`src/rtl/debug_seq_pkg.sv`:
```
// Shared op codes, status bit positions, FSM state encodings and sequencing rules
// for the debug status register sequencer.
package debug_seq_pkg;

    localparam logic [1:0] OP_STATUS     = 2'd0;
    localparam logic [1:0] OP_HALT       = 2'd1;
    localparam logic [1:0] OP_RESUME     = 2'd2;
    localparam logic [1:0] OP_RESET_HALT = 2'd3;

    localparam int BIT_DBG_REQ = 0;
    localparam int BIT_DBG_ACK = 1;
    localparam int BIT_RST_REQ = 2;
    localparam int BIT_HALTED  = 3;

    typedef logic [3:0] state_t;
    localparam state_t ST_IDLE        = 4'd0;
    localparam state_t ST_RD_SETUP    = 4'd1;
    localparam state_t ST_RD_ACCESS   = 4'd2;
    localparam state_t ST_WR_SETUP    = 4'd3;
    localparam state_t ST_WR_ACCESS   = 4'd4;
    localparam state_t ST_GAP         = 4'd5;
    localparam state_t ST_POLL_SETUP  = 4'd6;
    localparam state_t ST_POLL_ACCESS = 4'd7;
    localparam state_t ST_RESP        = 4'd8;

    // DBG_REQ is toggle-on-write, so the write only carries bit0 when it must flip.
    function automatic logic [7:0] write_value(input logic [1:0] op, input logic dbg_req);
        logic [7:0] w;
        w = 8'h00;
        case (op)
            OP_HALT:       w[BIT_DBG_REQ] = ~dbg_req;
            OP_RESUME:     w[BIT_DBG_REQ] = dbg_req;
            OP_RESET_HALT: begin
                w[BIT_DBG_REQ] = ~dbg_req;
                w[BIT_RST_REQ] = 1'b1;
            end
            default:       w = 8'h00;
        endcase
        return w;
    endfunction

    function automatic logic poll_done(input logic [1:0] op, input logic [3:0] s);
        logic d;
        case (op)
            OP_HALT:       d = s[BIT_HALTED] & s[BIT_DBG_ACK];
            OP_RESUME:     d = ~s[BIT_HALTED] & ~s[BIT_DBG_REQ];
            OP_RESET_HALT: d = ~s[BIT_RST_REQ] & s[BIT_HALTED] & s[BIT_DBG_REQ];
            default:       d = 1'b1;
        endcase
        return d;
    endfunction

endpackage

```
`src/rtl/debug_sequencer_apb.sv`:
```
// Single-transfer APB engine: start launches SETUP next cycle, ACCESS holds until PREADY.
// A start coincident with done re-enters SETUP, so PENABLE always drops for a cycle.
module apb_master_port #(
    parameter logic [4:0] ADDR = 5'h00
) (
    input  logic       PCLK,
    input  logic       PRESET,
    input  logic       start,
    input  logic       write,
    input  logic [7:0] wdata,
    output logic       done,
    output logic [7:0] rdata,
    output logic       PSEL,
    output logic       PENABLE,
    output logic       PWRITE,
    output logic [4:0] PADDR,
    output logic [7:0] PWDATA,
    input  logic [7:0] PRDATA,
    input  logic       PREADY
);

    assign done  = PSEL & PENABLE & PREADY;
    assign rdata = PRDATA;
    assign PADDR = ADDR;

    always_ff @(posedge PCLK or posedge PRESET) begin
        if (PRESET) begin
            PSEL    <= 1'b0;
            PENABLE <= 1'b0;
            PWRITE  <= 1'b0;
            PWDATA  <= 8'h00;
        end else if (start) begin
            PSEL    <= 1'b1;
            PENABLE <= 1'b0;
            PWRITE  <= write;
            if (write)
                PWDATA <= wdata;
        end else if (PSEL && !PENABLE) begin
            PENABLE <= 1'b1;
        end else if (done) begin
            PSEL    <= 1'b0;
            PENABLE <= 1'b0;
            PWRITE  <= 1'b0;
        end
    end

endmodule

```
`src/rtl/debug_sequencer.sv`:
```
// Host command sequencer driving the debug status register over APB (read, optional RMW, poll).
// One command in flight; cmd_ready only in IDLE, PREADY stalls are absorbed without limit.
module debug_sequencer
    import debug_seq_pkg::*;
#(
    parameter logic [4:0] STATUS_ADDR = 5'h00,
    parameter int         POLL_GAP    = 4,
    parameter int         POLL_LIMIT  = 255
) (
    input  logic       PCLK,
    input  logic       PRESET,
    input  logic       cmd_valid,
    output logic       cmd_ready,
    input  logic [1:0] cmd_op,
    output logic       rsp_valid,
    output logic [7:0] rsp_status,
    output logic       rsp_error,
    output logic       busy,
    output logic       PSEL,
    output logic       PENABLE,
    output logic       PWRITE,
    output logic [4:0] PADDR,
    output logic [7:0] PWDATA,
    input  logic [7:0] PRDATA,
    input  logic       PREADY
);

    localparam logic [7:0] GAP_LAST = 8'(POLL_GAP - 1);
    localparam logic [7:0] LIMIT    = 8'(POLL_LIMIT);

    state_t     state;
    logic [1:0] op;
    logic [7:0] gap_cnt;
    logic [7:0] poll_cnt;
    logic       start;
    logic       wr;
    logic       done;
    logic [7:0] rdata;
    logic [7:0] rd_w;

    assign rd_w      = write_value(op, rdata[BIT_DBG_REQ]);
    assign cmd_ready = (state == ST_IDLE);
    assign busy      = (state != ST_IDLE);
    assign rsp_valid = (state == ST_RESP);

    always_comb begin
        start = 1'b0;
        wr    = 1'b0;
        case (state)
            ST_IDLE:      start = cmd_valid;
            ST_RD_ACCESS: begin
                if (done && op != OP_STATUS) begin
                    start = 1'b1;
                    wr    = (rd_w != 8'h00);
                end
            end
            ST_GAP:       start = (gap_cnt == GAP_LAST);
            default:      start = 1'b0;
        endcase
    end

    apb_master_port #(.ADDR(STATUS_ADDR)) u_apb (
        .PCLK    (PCLK),
        .PRESET  (PRESET),
        .start   (start),
        .write   (wr),
        .wdata   (rd_w),
        .done    (done),
        .rdata   (rdata),
        .PSEL    (PSEL),
        .PENABLE (PENABLE),
        .PWRITE  (PWRITE),
        .PADDR   (PADDR),
        .PWDATA  (PWDATA),
        .PRDATA  (PRDATA),
        .PREADY  (PREADY)
    );

    always_ff @(posedge PCLK or posedge PRESET) begin
        if (PRESET) begin
            state      <= ST_IDLE;
            op         <= OP_STATUS;
            gap_cnt    <= 8'h00;
            poll_cnt   <= 8'h00;
            rsp_status <= 8'h00;
            rsp_error  <= 1'b0;
        end else begin
            case (state)
                ST_IDLE: begin
                    if (cmd_valid) begin
                        op    <= cmd_op;
                        state <= ST_RD_SETUP;
                    end
                end
                ST_RD_SETUP:   state <= ST_RD_ACCESS;
                ST_RD_ACCESS: begin
                    if (done) begin
                        rsp_status <= rdata;
                        rsp_error  <= 1'b0;
                        if (op == OP_STATUS)
                            state <= ST_RESP;
                        else if (rd_w != 8'h00)
                            state <= ST_WR_SETUP;
                        else
                            state <= ST_POLL_SETUP;
                    end
                end
                ST_WR_SETUP:   state <= ST_WR_ACCESS;
                ST_WR_ACCESS: begin
                    if (done) begin
                        gap_cnt <= 8'h00;
                        state   <= ST_GAP;
                    end
                end
                ST_GAP: begin
                    if (gap_cnt == GAP_LAST) begin
                        gap_cnt <= 8'h00;
                        state   <= ST_POLL_SETUP;
                    end else begin
                        gap_cnt <= gap_cnt + 8'd1;
                    end
                end
                ST_POLL_SETUP: state <= ST_POLL_ACCESS;
                ST_POLL_ACCESS: begin
                    if (done) begin
                        rsp_status <= rdata;
                        poll_cnt   <= poll_cnt + 8'd1;
                        if (poll_done(op, rdata[3:0])) begin
                            rsp_error <= 1'b0;
                            state     <= ST_RESP;
                        end else if (poll_cnt + 8'd1 == LIMIT) begin
                            rsp_error <= 1'b1;
                            state     <= ST_RESP;
                        end else begin
                            gap_cnt <= 8'h00;
                            state   <= ST_GAP;
                        end
                    end
                end
                ST_RESP: begin
                    poll_cnt <= 8'h00;
                    state    <= ST_IDLE;
                end
                default:       state <= ST_IDLE;
            endcase
        end
    end

endmodule

```
`config.mk`:
```
export PLATFORM = asap7
export DESIGN_NAME = debug_sequencer
export DESIGN_NICKNAME = d
export VERILOG_FILES = /design/src/rtl/debug_seq_pkg.sv /design/src/rtl/debug_sequencer_apb.sv /design/src/rtl/debug_sequencer.sv
export SDC_FILE = /design/constraint.sdc
export NUM_CORES = 1
export LEC_CHECK = 0
export BUFFER_PORTS_ARGS = -buffer_cell BUFx4_ASAP7_75t_R
export CAP_MARGIN = 5
export CORE_UTILIZATION = 59
export CORNER = BC
export CTS_BUF_LIST = BUFx2_ASAP7_75t_R
export CTS_CLUSTER_SIZE = 40
export DETAILED_ROUTE_END_ITERATION = 7
export PLACE_DENSITY = 0.95
export SETUP_SLACK_MARGIN = 30.0
export SYNTH_ARGS = -nofsm -noshare
export SYNTH_HDL_FRONTEND = slang
export SYNTH_SLANG_ARGS = --single-unit
```
`constraint.sdc`:
```
# times in ps, capacitances in fF
create_clock -name PCLK -period 220 [get_ports PCLK]
set_clock_uncertainty 15 [all_clocks]
set_input_delay 44 -clock PCLK [delete_from_list [all_inputs] [get_ports PCLK]]
set_output_delay 44 -clock PCLK [all_outputs]
set_load 2 [all_outputs]
```
==> Yosys cells after proc, flatten, opt, wreduce, memory -nomap -nowiden <==
Index checks and enable logic that the tools add are counted.
{ "totals": {"in_bits": 14, "output_inout_bits": 28, "wordCells": 103, "reg_bits": 36} }
{ "op_classes": {"n_addsub": 2, "mux": 37, "n_eq_ne": 22, "bitwise": 9, "n_reduce_logical": 23} }
{ "op_table": {"columns": ["op", "count"], "rows": [
  ["2-to-1 mux 8 bit", 6],
  ["2-to-1 mux 4 bit", 8],
  ["case mux 4 bit (8 select lines)", 1],
  ["case mux 8 bit (3 select lines)", 1],
  ["adder 8 x 1 -> 8 bit (second input constant)", 2],
  ["equality test 4 x 3 -> 1 bit (second input constant)", 4],
  ["!= test 2 bit (second input constant)", 8],
  ["case mux 8 bit (2 select lines)", 1],
  ["2-to-1 mux 1 bit", 15],
  ["AND reduction 2 bit", 5],
  ["AND reduction 5 bit", 2],
  ["equality test 4 x 2 -> 1 bit (second input constant)", 2],
  ["equality test 8 x 2 -> 1 bit (second input constant)", 1],
  ["equality test 8 bit (second input constant)", 1],
  ["nonzero test 2 bit", 4],
  ["nonzero test 8 bit", 1],
  ["bitwise AND 1 bit", 6],
  ["case mux 1 bit (3 select lines)", 2],
  ["nonzero test 3 bit", 2],
  ["equality test 2 bit (second input constant)", 2],
  ["equality test 4 x 1 -> 1 bit (second input constant)", 1],
  ["equality test 4 bit (second input constant)", 1],
  ["zero test 4 bit", 1],
  ["case mux 1 bit (2 select lines)", 2],
  ["other kinds (10)", 14]
]} }

==> Logic depth before layout (Yosys ltp) <==
Gate-level depths: netlist of run 1.
{ "depth": {"word_depth": 9, "ltp_mapped": 7, "depth_no_buf": 5} }

==> Modules after synthesis <==
From an unflattened synthesis of run 1, not the netlist that was laid out.
{ "unflattened": {"cells_unflattened": 284, "area_unflattened_um2": 37.923} }
{ "modules_own_cells": {"columns": ["mod", "instances", "cells_per_inst", "seq_area_each_um2", "area_each_um2"], "rows": [
  ["debug_sequencer", 1, 219, 11.751, 29.656],
  ["apb_master_port", 1, 65, 4.170, 8.267]
]} }

==> Least setup slack after synthesis of run 1 <==
Ideal clock, no wire load.
{ "synth_timing": {"path_type": "register to register", "startpoint": "register poll_cnt[1]", "endpoint": "register gap_cnt[1]", "setup_ps": 14.8, "path_stages_with_launch": 6, "path_buffers": 1, "slack_ps": 14.7, "t_arrival_ps": 175.6, "synth_period_minus_slack_ps": 205.3, "required_ps": 190.2, "cell_sequence": "DFFASRHQNx1 OR4x1 OR5x1 BUFx2 AOI21x1 OA31x2"} }
{ "synth_between": {"elab_chain_cells": 4} }
{ "synth_rtl": {"columns": ["item", "line", "text"], "rows": [
  ["start: declaration", "debug_sequencer.sv:34", "logic [7:0] poll_cnt;"],
  ["start signal: assignment", "debug_sequencer.sv:127", "poll_cnt <= poll_cnt + 8'd1;"],
  ["adder 8 x 1 -> 8 bit", "debug_sequencer.sv:131", "end else if (poll_cnt + 8'd1 == LIMIT) begin"],
  ["equality test 8 bit", "debug_sequencer.sv:131", null],
  ["!= test 2 bit (no line)", null, null],
  ["AND reduction 5 bit (no line)", null, null],
  ["end signal: assignment", "debug_sequencer.sv:120", "gap_cnt <= gap_cnt + 8'd1;"],
  ["end: declaration", "debug_sequencer.sv:33", "logic [7:0] gap_cnt;"]
]} }
No other way between the ends.
A chain may end at the register's enable or synchronous reset.

==> Worst setup path in the final report of run 1 <==
{ "layout_timing": {"startpoint": "register state[2]", "endpoint": "output port rsp_valid"} }
{ "layout_between": {"elab_chain_cells": 1} }
{ "layout_rtl": {"columns": ["item", "line", "text"], "rows": [
  ["start: declaration", "debug_sequencer.sv:31", "state_t state;"],
  ["start signal: assignment", "debug_sequencer.sv:81", "state <= ST_IDLE;"],
  ["start signal: assignment", "debug_sequencer.sv:92", "state <= ST_RD_SETUP;"],
  ["start signal: assignment", "debug_sequencer.sv:95", "ST_RD_SETUP: state <= ST_RD_ACCESS;"],
  ["equality test 4 bit", "debug_sequencer.sv:44", "assign rsp_valid = (state == ST_RESP);"],
  ["end: declaration", "debug_sequencer.sv:15", "output logic rsp_valid,"]
]} }
No other way between the ends.

==> results of run 1 <==
==> flip-flops by register name (all words and copies together) (netlist names) <==
name	count
gap_cnt	8
poll_cnt	8
rsp_status	8
state	4
op	2
u_apb.PWDATA	2
rsp_error	1
u_apb.PENABLE	1
u_apb.PSEL	1
u_apb.PWRITE	1
==> routing by layer <==
layer  vias up  track usage
M1         994            -
M2        1505        0.212
M3         260        0.238
M4          45       0.0296
M5           0       0.0396
M6           0            0
M7           -            0
==> cell type report <==
type | instances | share of cell area
clock buffer | 5 | 0.00826
clock inverter | 2 | 0.00264
inverter | 29 | 0.0314
multi-input combinational | 153 | 0.381
sequential | 36 | 0.309
tap | 54 | 0.0357
tie | 47 | 0.0466
timing repair buffer | 81 | 0.185
==> worst max-delay path, cell delays in order (launching register included) <==
cell and delay (ps):
DFFASRHQNx1 49, BUFx3 20, NAND2x2 7, OR3x2 30
INVx2 10, BUFx6f 13
==> kinds of logic after synthesis <==
family	share of synthesized area
buf+inv	0.0995
xor+xnor	0.0195
simple gates	0.235
compound gates	0.228
other cells	0.00266
flops	0.416
==> cell usage in the layout, fill, tap and decap left out, types with 4 or more instances in the layout <==
master	instances
TIELOx1	11
OA211x2	4
OAI21x1	10
NOR2x1	12
NOR2x2	5
OR3x1	11
INVx1	24
OR4x1	6
BUFx3	42
TIEHIx1	36
DFFASRHQNx1	36
INVx2	5
BUFx4	27
NAND2x1	9
AOI21x1	4
BUFx2	5
AND2x2	8
OA21x2	12
AO21x1	20
NAND2x2	4
AND3x1	9
BUFx6f	12
AO32x1	6
==> worst paths after layout <==
kind	start	endpoint	slack (ps)	depth (start not counted)
setup reg to reg	state[0]$_DFFE_PP0P_	state[1]$_DFFE_PP0P_	-2	9
max in group asynchronous	PRESET	state[0]$_DFFE_PP0P_	147	3
setup / recovery	state[2]$_DFFE_PP0P_	rsp_valid	-9	5
min in group asynchronous	PRESET	u_apb.PWDATA[2]$_DFFE_PP0P_	17	3
hold / removal	PRDATA[0]	u_apb.PWDATA[0]$_DFFE_PP0P_	0.9	2
hold reg to reg	u_apb.PWDATA[0]$_DFFE_PP0P_	u_apb.PWDATA[0]$_DFFE_PP0P_	29	1
==> per-stage QoR <==
step | std cells | utilization | hold WS [ps] | setup WS, ps | setup TNS (ps)
finish | 407 | 0.818 | 0.918 | -9.19 | -15.6
global route | 407 | 0.818 | 0.490 | -12.9 | -47.7
CTS | 401 | 0.800 | 1.52 | -5.02 | -5.02
detailed placement | 371 | 0.732 | 28.6 | 15.5 | 0
global placement | 371 | 0.732 | 28.3 | 17.7 | 0
floorplan | 287 | - | 25.7 | 18.6 | 0
==> power breakdown <==
part | internal [µW] | leakage (µW) | switching [µW]
Clock | 33.9 | 0.000283 | 85.1
Sequential | 342 | 0.00401 | 76.9
Combinational | 541 | 0.0218 | 470
Total | 917 | 0.0261 | 632
==> what timing repair did <==
action / in CTS / in global routing
gates resized for setup: 29 / 8
endpoints found under the setup margin: 27 / 34
hold endpoints to repair: 0 / 0
setup buffers: 22 / 6
hold buffers: 0 / 0
gates cloned: 1 / 0
pin swaps: 30 / 17
==> out/metrics.yaml, run 1 <==
critical_path:
  crit_arrival_ps: 170
  critPathRequiredTime_ps: 161
  crit_path_start_kind: "register"
  path_class: "reg2out"
  cp-end-kind: "primary output"
  cp_max_fo: 6
clock_tree:
  cts_tree: "done"
  clock-sinks: 36
  cts_max_level: 2
  clk_path_buf_depth: 2
  cts.clk_slew.worst_paths_ps: 26
  numCtsBuffers: 5
  clockRootBuffer: "BUFx2"
  clk_latency_ps: 39
route:
  m4_length_um: 83
  drc: 0
  wl_m2_um: 235
  m3_length_um: 423
  wl_per_cell_um: 1.92
  vias: 2804
  first_iter_violations: 32
  routed_wl_um: 782
  vias_per_cell: 6.89
  highest-signal-layer: "M5"
  first_pass_iters: 3
  ant_nets: 0
outcome:
  outcome: "finished, violations left"
  violations: "setup timing"
timing:
  fin_crit_sh: 1.04
  slew_viol_final: 0
  worst_pin_slew_ps: 86.1
  period_needed_ps: 229
  rsz0062_at_grt: "yes"
  worst_slack_ps: -9.19
  report.final.setup_viol: 5
  max-slew-margin-rel: 0.731
  hold_viol: 0
  max_freq_ghz: 4.36
layout:
  drive_above_1_share: 0.425
  antenna_cells: 0
  multiInputGateArea_um2: 16.8
  fin_nets: 367
  area_growth_pct: 34.4
  n_fill_cell: 212
  regArea_um2: 13.6
  stdcell_area_um2: 44.1
pwr:
  p_total_uw: 1550
  ir_drop_mv: 8.45
  powerDensity_nw_per_um2: 35100
  leakagePower_uw: 0.0261
floorplan:
  rows: 27
  io_pins: 42
  core_um2: 53.9
  dieArea_um2: 89.5
  die_h_um: 9.46
  die_w_um: 9.46
  initial_core_util: 0.609
synth:
  yosysTopAreaCellShare: 0.416
  synth_area_leaders: "DFFASRHQNx1 (42%), AO21x1 (5.3%), NOR2x1 (4.5%)"
  yosysMostFrequentCell: "DFFASRHQNx1"
  synth_flop_cell: "DFFASRHQNx1"
  ys_types: 38
  synth_common_cells: "DFFASRHQNx1 (36), INVx1 (28), AO21x1 (20)"
  synth-async-reset-ratio: 1.00
  synth_area_um2: 32.8
  ys_seq_elements: 36
  synth-seq-area-share: 0.416
  syn_inst: 242
  synth_top_area_cell: "DFFASRHQNx1"
  yosys_warnings: 1
  synthesis.area_per_instance_um2: 0.136
placement:
  place_area_um2: 39.5
  io_buffers: 30
  dpl.hpwl_um: 491
  finalWeightedCongestion: 0.562
grt:
  grt_first_pass_wirelength_um: 1200
  grt_pass1_vias: 2564
  grt_max_degree: 37
  gr-total-overflow: 0
  track_usage: 0.107
min_path:
  hp-class: "in2reg"
run:
  max_cap_viol_count: 0
Note: power is estimated with default switching activity, not from simulation.
==> run 2: changes to the inputs <==
- CORE_UTILIZATION: 59 -> 57
- CTS_BUF_LIST: BUFx2_ASAP7_75t_R -> BUFx16f_ASAP7_75t_R
- PLACE_DENSITY: 0.95 -> 0.94
==> out/metrics.yaml, run 2 (synthesized netlist as in run 1, its figures left out) <==
min_path:
  hp-class: "in2reg"  # unchanged
  whs_path_depth: 2  # unchanged
clock_tree:
  cts.clk_slew.worst_paths_ps: 8  # was 26 ps
  cts_tree: "done"  # unchanged
  cts_max_level: 2  # unchanged
  clk_latency_ps: 32  # was 39 ps
  hold_buffers: 0  # unchanged
  numCtsBuffers: 5  # unchanged
  clk_path_buf_depth: 2  # unchanged
  clock-sinks: 36  # unchanged
  clockRootBuffer: "BUFx16f"  # was BUFx2
timing:
  fin_crit_sh: 0.965  # was 1.04
  max_freq_ghz: 4.71  # was 4.36 GHz
  rsz0062_at_grt: "yes"  # unchanged
  period_needed_ps: 212  # was 229 ps
  fin_tns_setup_ps: 0  # was -15.6 ps
  max-slew-margin-rel: 0.751  # was 0.731
  hold_viol: 0  # unchanged
  worst_pin_slew_ps: 79.5  # was 86.1 ps
  slew_viol_final: 0  # unchanged
  report.final.setup_viol: 0  # was 5
critical_path:
  critPathMaxStageDelay_ps: 44  # was 49 ps
  crit_path_start_kind: "register"  # unchanged
  path_cells: "BUFx3 > OR4x1 > BUFx6f > AOI21x1 > BUFx6f > NOR2x1 > OR3x1"  # was BUFx3 > NAND2x2 > OR3x2 > INVx2 > BUFx6f
  cp_max_fo: 5  # was 6
  rrSetupSlack_ps: 8  # was -2 ps
  slowest_stage: "DFFASRHQNx1"  # unchanged
  critPathRequiredTime_ps: 230  # was 161 ps
  path_common_cell: "BUFx6f"
  path_class: "reg2reg"  # was reg2out
  cp-end-kind: "register"  # was primary output
  crit_arrival_ps: 223  # was 170 ps
  reg2reg_depth: 7  # was 9
floorplan:
  die_w_um: 9.59  # was 9.46 µm
  die_h_um: 9.59  # was 9.46 µm
  core_um2: 55.1  # was 53.9 µm²
  rows: 27  # unchanged
  dieArea_um2: 91.9  # was 89.5 µm²
  io_pins: 42  # unchanged
  initial_core_util: 0.596  # was 0.609
route:
  wl_per_cell_um: 2.12  # was 1.92 µm
  drc: 0  # unchanged
  wl_m2_um: 248  # was 235 µm
  first_pass_iters: 4  # was 3
  m3_length_um: 479  # was 423 µm
  vias_per_cell: 6.91  # was 6.89
  m4_length_um: 101  # was 83 µm
  vias: 2875  # was 2804
  first_iter_violations: 52  # was 32
  routed_wl_um: 883  # was 782 µm
  ant_nets: 0  # unchanged
grt:
  track_usage: 0.116  # was 0.107
  gr-total-overflow: 0  # unchanged
  grt_pass1_vias: 2630  # was 2564
  grt_max_degree: 37  # unchanged
  grt_first_pass_wirelength_um: 1310  # was 1200 µm
pwr:
  powerDensity_nw_per_um2: 39200  # was 35100 nW/µm²
  ir_drop_mv: 10.1  # was 8.45 mV
  p_total_uw: 1820  # was 1550 µW
  leakagePower_uw: 0.0289  # was 0.0261 µW
layout:
  final_common_cell: "BUFx3"  # unchanged
  area_growth_pct: 41.5  # was 34.4%
  stdcell_area_um2: 46.5  # was 44.1 µm²
  regArea_um2: 13.6  # unchanged
  antenna_cells: 0  # unchanged
  instances_no_fill: 416  # was 407
  fin_nets: 375  # was 367
  layout_common_cells: "BUFx3 (47), DFFASRHQNx1 (36), TIEHIx1 (36)"  # was BUFx3 (42), DFFASRHQNx1 (36), TIEHIx1 (36)
  n_fill_cell: 200  # was 212
  drive_above_1_share: 0.450  # was 0.425
  top_regs: "gap_cnt (8), poll_cnt (8), rsp_status (8)"  # unchanged
  multiInputGateArea_um2: 17.0  # was 16.8 µm²
placement:
  finalWeightedCongestion: 0.563  # was 0.562
  dpl.hpwl_um: 507  # was 491 µm
  place_area_um2: 39.7  # was 39.5 µm²
  dp_cells: 373  # was 371
  io_buffers: 30  # unchanged
outcome:
  outcome: "complete, no violations"  # was finished, violations left
run:
  max_cap_viol_count: 0  # unchanged
run 2: cell count changes in the layout (fill, tap and decap cells not counted):
cell	previous run	this run
NOR2x2	5	9
INVx1	24	23
NAND2x2	4	3
NOR2x1	12	8
INVx4	1	2
BUFx16f	0	5
BUFx4f	0	2
BUFx6f	12	13
INVx3	1	2
BUFx3	42	47
NAND2x1	9	10
BUFx2	5	0
run 2: area by class of cell:
class	instances	share of cell area
clock buffers	5	0.0345
well taps	54	0.0339
multi-input cells	153	0.365
flip-flops and latches	36	0.294
clock inverters	3	0.00408
tie cells	47	0.0442
inverters	29	0.0307
repair buffers	89	0.194
run 2: where the power goes:
| group | internal, µW | switching [µW] | total, µW |
|---|---|---|---|
| Sequential | 346 | 82.5 | 429 |
| Combinational | 573 | 497 | 1070 |
| Clock | 212 | 111 | 322 |
run 2: path summary, 6_finish.rpt:
| kind | end | startpoint |
|---|---|---|
| setup / recovery | rsp_error$_DFFE_PP0P_ | state[2]$_DFFE_PP0P_ |
| min in group asynchronous | u_apb.PSEL$_DFFE_PP0P_ | PRESET |
| hold reg to reg | u_apb.PWDATA[0]$_DFFE_PP0P_ | u_apb.PWDATA[0]$_DFFE_PP0P_ |
| max in group asynchronous | poll_cnt[2]$_DFFE_PP0P_ | PRESET |
| hold / removal | u_apb.PWDATA[0]$_DFFE_PP0P_ | PRDATA[0] |
| setup reg to reg | rsp_error$_DFFE_PP0P_ | state[2]$_DFFE_PP0P_ |
run 2: routing by layer:
metal	track usage	part of all wire
M3	0.254	0.54
M7	0	0
M2	0.239	0.28
M6	0	0
M5	0.0429	0.060
M4	0.0306	0.11
run 2: stage by stage:
step                setup WS (ps)  hold slack, ps  utilization
floorplan                    18.6            25.7            -
CTS                          7.58            12.2        0.816
detailed placement           15.4            28.3        0.720
global route                 1.99            11.5        0.843
global placement             18.2            28.0        0.720
finish                       7.60            12.8        0.843
run 2: repair_timing:
action	4_1_cts	5_1_grt
gates resized for setup	33	9
endpoints found under the hold margin	0	0
gates cloned	1	0
setup buffers	22	12
setup endpoints to repair	31	35
pin swaps	32	16
run 2: worst max-delay path, delay by kind of cell (launching register included):
kind	cells	cell delay [ps]
flops	1	44
buf+inv	3	60
compound gates	1	17
simple gates	3	67
==> run 3: changes to the inputs <==
- ABC_AREA: not set -> 1
- CORE_UTILIZATION: 57 -> 58
- SLEW_MARGIN: not set -> 20
- SYNTH_HIERARCHICAL: not set -> 1
- SYNTH_MINIMUM_KEEP_SIZE: not set -> 0
==> out/metrics.yaml, run 3 <==
timing:
  worst_pin_slew_ps: 95.8  # was 79.5 ps
  max_freq_ghz: 4.40  # was 4.71 GHz
  whs_ps: 16.5  # was 12.8 ps
  max-slew-margin-rel: 0.701  # was 0.751
  worst_slack_ps: -7.48  # was 7.60 ps
  slew_viol_final: 0  # unchanged
  hold_viol: 0  # unchanged
  period_needed_ps: 227  # was 212 ps
  fin_crit_sh: 1.03  # was 0.965
  rsz0062_at_grt: "yes"  # unchanged
  report.final.setup_viol: 14  # was 0
pwr:
  pwr-share-seq: 0.228  # was 0.235
  leakagePower_uw: 0.0333  # was 0.0289 µW
  power_switching_uw: 827  # was 690 µW
  powerDensity_nw_per_um2: 37100  # was 39200 nW/µm²
  ir_drop_mv: 8.38  # was 10.1 mV
  p_comb_frac: 0.602  # was 0.588
  switching_share: 0.406  # was 0.379
  p_int_uw: 1210  # was 1130 µW
  pwr-share-clk: 0.170  # was 0.177
route:
  wl_per_cell_um: 1.96  # was 2.12 µm
  vias_per_cell: 6.35  # was 6.91
  vias: 3198  # was 2875
  drc: 0  # unchanged
  routed_wl_um: 986  # was 883 µm
  ant_nets: 0  # unchanged
  first_iter_violations: 61  # was 52
  first_pass_iters: 4  # unchanged
critical_path:
  cp_max_fo: 8  # was 5
  critPathMaxStageDelay_ps: 43  # was 44 ps
  slowest_stage: "DFFASRHQNx1"  # unchanged
  r2r-start: "state[1]$_DFFE_PP0P_"  # was state[2]$_DFFE_PP0P_
  cp-end-kind: "register"  # unchanged
  path_common_cell: "OAI21x1"  # was BUFx6f
  path_cells: "BUFx3 > BUFx6f > NOR2x2 > AND3x4 > NAND2x2 > INVx1 > AO221x2 > INVx2 > OAI21x1 > OAI21x1"  # was BUFx3 > OR4x1 > BUFx6f > AOI21x1 > BUFx6f > NOR2x1 > OR3x1
  path_class: "reg2reg"  # unchanged
  critPathRequiredTime_ps: 222  # was 230 ps
  startpoint: "state[1]$_DFFE_PP0P_"  # was state[2]$_DFFE_PP0P_
  crit_path_start_kind: "register"  # unchanged
  crit_arrival_ps: 230  # was 223 ps
clock_tree:
  clk_path_buf_depth: 2  # unchanged
  hold_buffers: 0  # unchanged
  cts_tree: "done"  # unchanged
  clk_latency_ps: 34  # was 32 ps
  clockRootBuffer: "BUFx16f"  # unchanged
  cts.clk_slew.worst_paths_ps: 13  # was 8 ps
  cts_max_level: 2  # unchanged
  clock-sinks: 42  # was 36
  numCtsBuffers: 5  # unchanged
grt:
  gr-total-overflow: 0  # unchanged
  grt_pass1_vias: 2932  # was 2630
  grt_max_degree: 32  # was 37
  grt_first_pass_wirelength_um: 1410  # was 1310 µm
  track_usage: 0.110  # was 0.116
min_path:
  hp-class: "in2reg"  # unchanged
  hold_start: "cmd_op[0]"  # was PRDATA[0]
layout:
  antenna_cells: 0  # unchanged
  final_common_cell: "BUFx3"  # unchanged
  area_growth_pct: 39.3  # was 41.5%
  stdcell_area_um2: 54.9  # was 46.5 µm²
  drive_above_1_share: 0.444  # was 0.450
  fin_nets: 457  # was 375
  layout_common_cells: "BUFx3 (68), DFFASRHQNx1 (42), TIEHIx1 (42)"  # was BUFx3 (47), DFFASRHQNx1 (36), TIEHIx1 (36)
  utilization: 0.826  # was 0.843
  n_fill_cell: 208  # was 200
placement:
  place_area_um2: 47.1  # was 39.7 µm²
  io_buffers: 36  # was 30
  post-place-ws_ps: -10.6  # was 15.4 ps
  finalWeightedCongestion: 0.541  # was 0.563
  dpl.hpwl_um: 570  # was 507 µm
synth:
  yosys_warnings: 33  # was 1
  syn_inst: 298  # was 242
  synth_area_um2: 39.4  # was 32.8 µm²
  synth_top_area_cell: "DFFASRHQNx1"  # unchanged
  yosysMostFrequentCell: "INVx1"  # was DFFASRHQNx1
  synth_common_cells: "INVx1 (48), DFFASRHQNx1 (42), AND3x1 (26)"  # was DFFASRHQNx1 (36), INVx1 (28), AO21x1 (20)
  ys_seq_elements: 42  # was 36
  synth-async-reset-ratio: 1.00  # unchanged
  ys_types: 37  # was 38
  synth_flop_cell: "DFFASRHQNx1"  # unchanged
  yosysTopAreaCellShare: 0.404  # was 0.416
  synth-seq-area-share: 0.404  # was 0.416
  synthesis.area_per_instance_um2: 0.132  # was 0.136 µm²
  synth_area_leaders: "DFFASRHQNx1 (40%), AND3x1 (5.8%), INVx1 (5.3%)"  # was DFFASRHQNx1 (42%), AO21x1 (5.3%), NOR2x1 (4.5%)
floorplan:
  die_w_um: 10.2  # was 9.59 µm
  die_h_um: 10.2  # was 9.59 µm
  initial_core_util: 0.593  # was 0.596
  core_um2: 66.5  # was 55.1 µm²
  rows: 30  # was 27
  dieArea_um2: 105  # was 91.9 µm²
  io_pins: 42  # unchanged
outcome:
  violations: "setup timing"
  outcome: "finished, violations left"  # was complete, no violations
run:
  max_cap_viol_count: 0  # unchanged
## run 3: cell types whose count changed in the layout (fill, tap and decap cells not counted), sizes merged, moves of 6 or more
| cell | delta |
|---|---|
| INV | +28 |
| BUF | +21 |
| AND3 | +18 |
| NAND2 | +17 |
| OR3 | -13 |
| NOR2 | +8 |
| DFFASRHQN | +6 |
| OAI21 | +6 |
| TIEHI | +6 |
## run 3: power groups by stage
| stage | clock network, µW | logic, µW | registers (µW) |
|---|---|---|---|
| floorplan | 0 | 742 | 486 |
| global placement | 0 | 926 | 486 |
| detailed placement | 0 | 938 | 489 |
| CTS | 344 | 1150 | 463 |
| global route | 353 | 1260 | 468 |
| finish | 346 | 1220 | 464 |
## run 3: routing by layer
layer	up-vias	wire (µm)	GRT usage
M1	1160	-	-
M2	1743	280	0.216
M3	260	558	0.257
M4	35	122	0.0272
M5	0	25	0.0246
M6	0	0	0
M7	-	0	0
## run 3: path summary, 6_finish.rpt
check / to / slack (ps) / depth (start not counted)
worst min register to register: rsp_error$_DFFE_PP0P_ / 26 / 1
min in group asynchronous: u_apb/PSEL$_DFFE_PP0P_ / 17 / 2
worst min-delay path: op[0]$_DFFE_PP0P_ / 16 / 2
worst max register to register: u_apb/PWRITE$_DFFE_PP0P_ / -7 / 10
max in group asynchronous: rsp_status[1]$_DFFE_PP0P_ / 136 / 3
worst max-delay path: u_apb/PWRITE$_DFFE_PP0P_ / -7 / 10
## run 3: area by class of cell
cell class                 instances  area [µm²]  share of cell area
multi-input combinational        174        19.6               0.356
inverter                          57        2.92              0.0531
sequential                        42        15.9               0.290
timing repair buffer             110        10.6               0.193
tie                               53        2.32              0.0422
clock buffer                       5        1.60              0.0292
clock inverter                     3       0.248             0.00451
tap                               60        1.75              0.0319
## run 3: repair_timing
action                                  in CTS  in global routing
setup buffers                               35                 15
resized for setup                           35                  2
pin swaps                                   43                 19
gates cloned                                 1                  0
endpoints found under the setup margin      43                 43
## run 3: cells by family after synthesis
group,Yosys count,share of synthesized area
buffers and inverters,79,0.121
other,4,0.00444
AND/OR/NAND/NOR,104,0.271
flip-flops,42,0.404
XOR/XNOR,6,0.0244
AO/OA/AOI/OAI,63,0.175
## run 3: critical path: cells and delay by family, from the launching register on
family	cells	cell delay [ps]
buffers and inverters	4	51
AOI/OAI and AO/OA	3	61
and+or+nand+nor	3	36
DFF	1	43
## run 3: stage by stage
stage               power, µW  cells  TNS, ps
global placement         1410    445    -62.4
detailed placement       1430    445    -94.3
floorplan                1230    347    -24.8
CTS                      1950    489    -6.15
global route             2080    504     -129
finish                   2030    504    -74.5
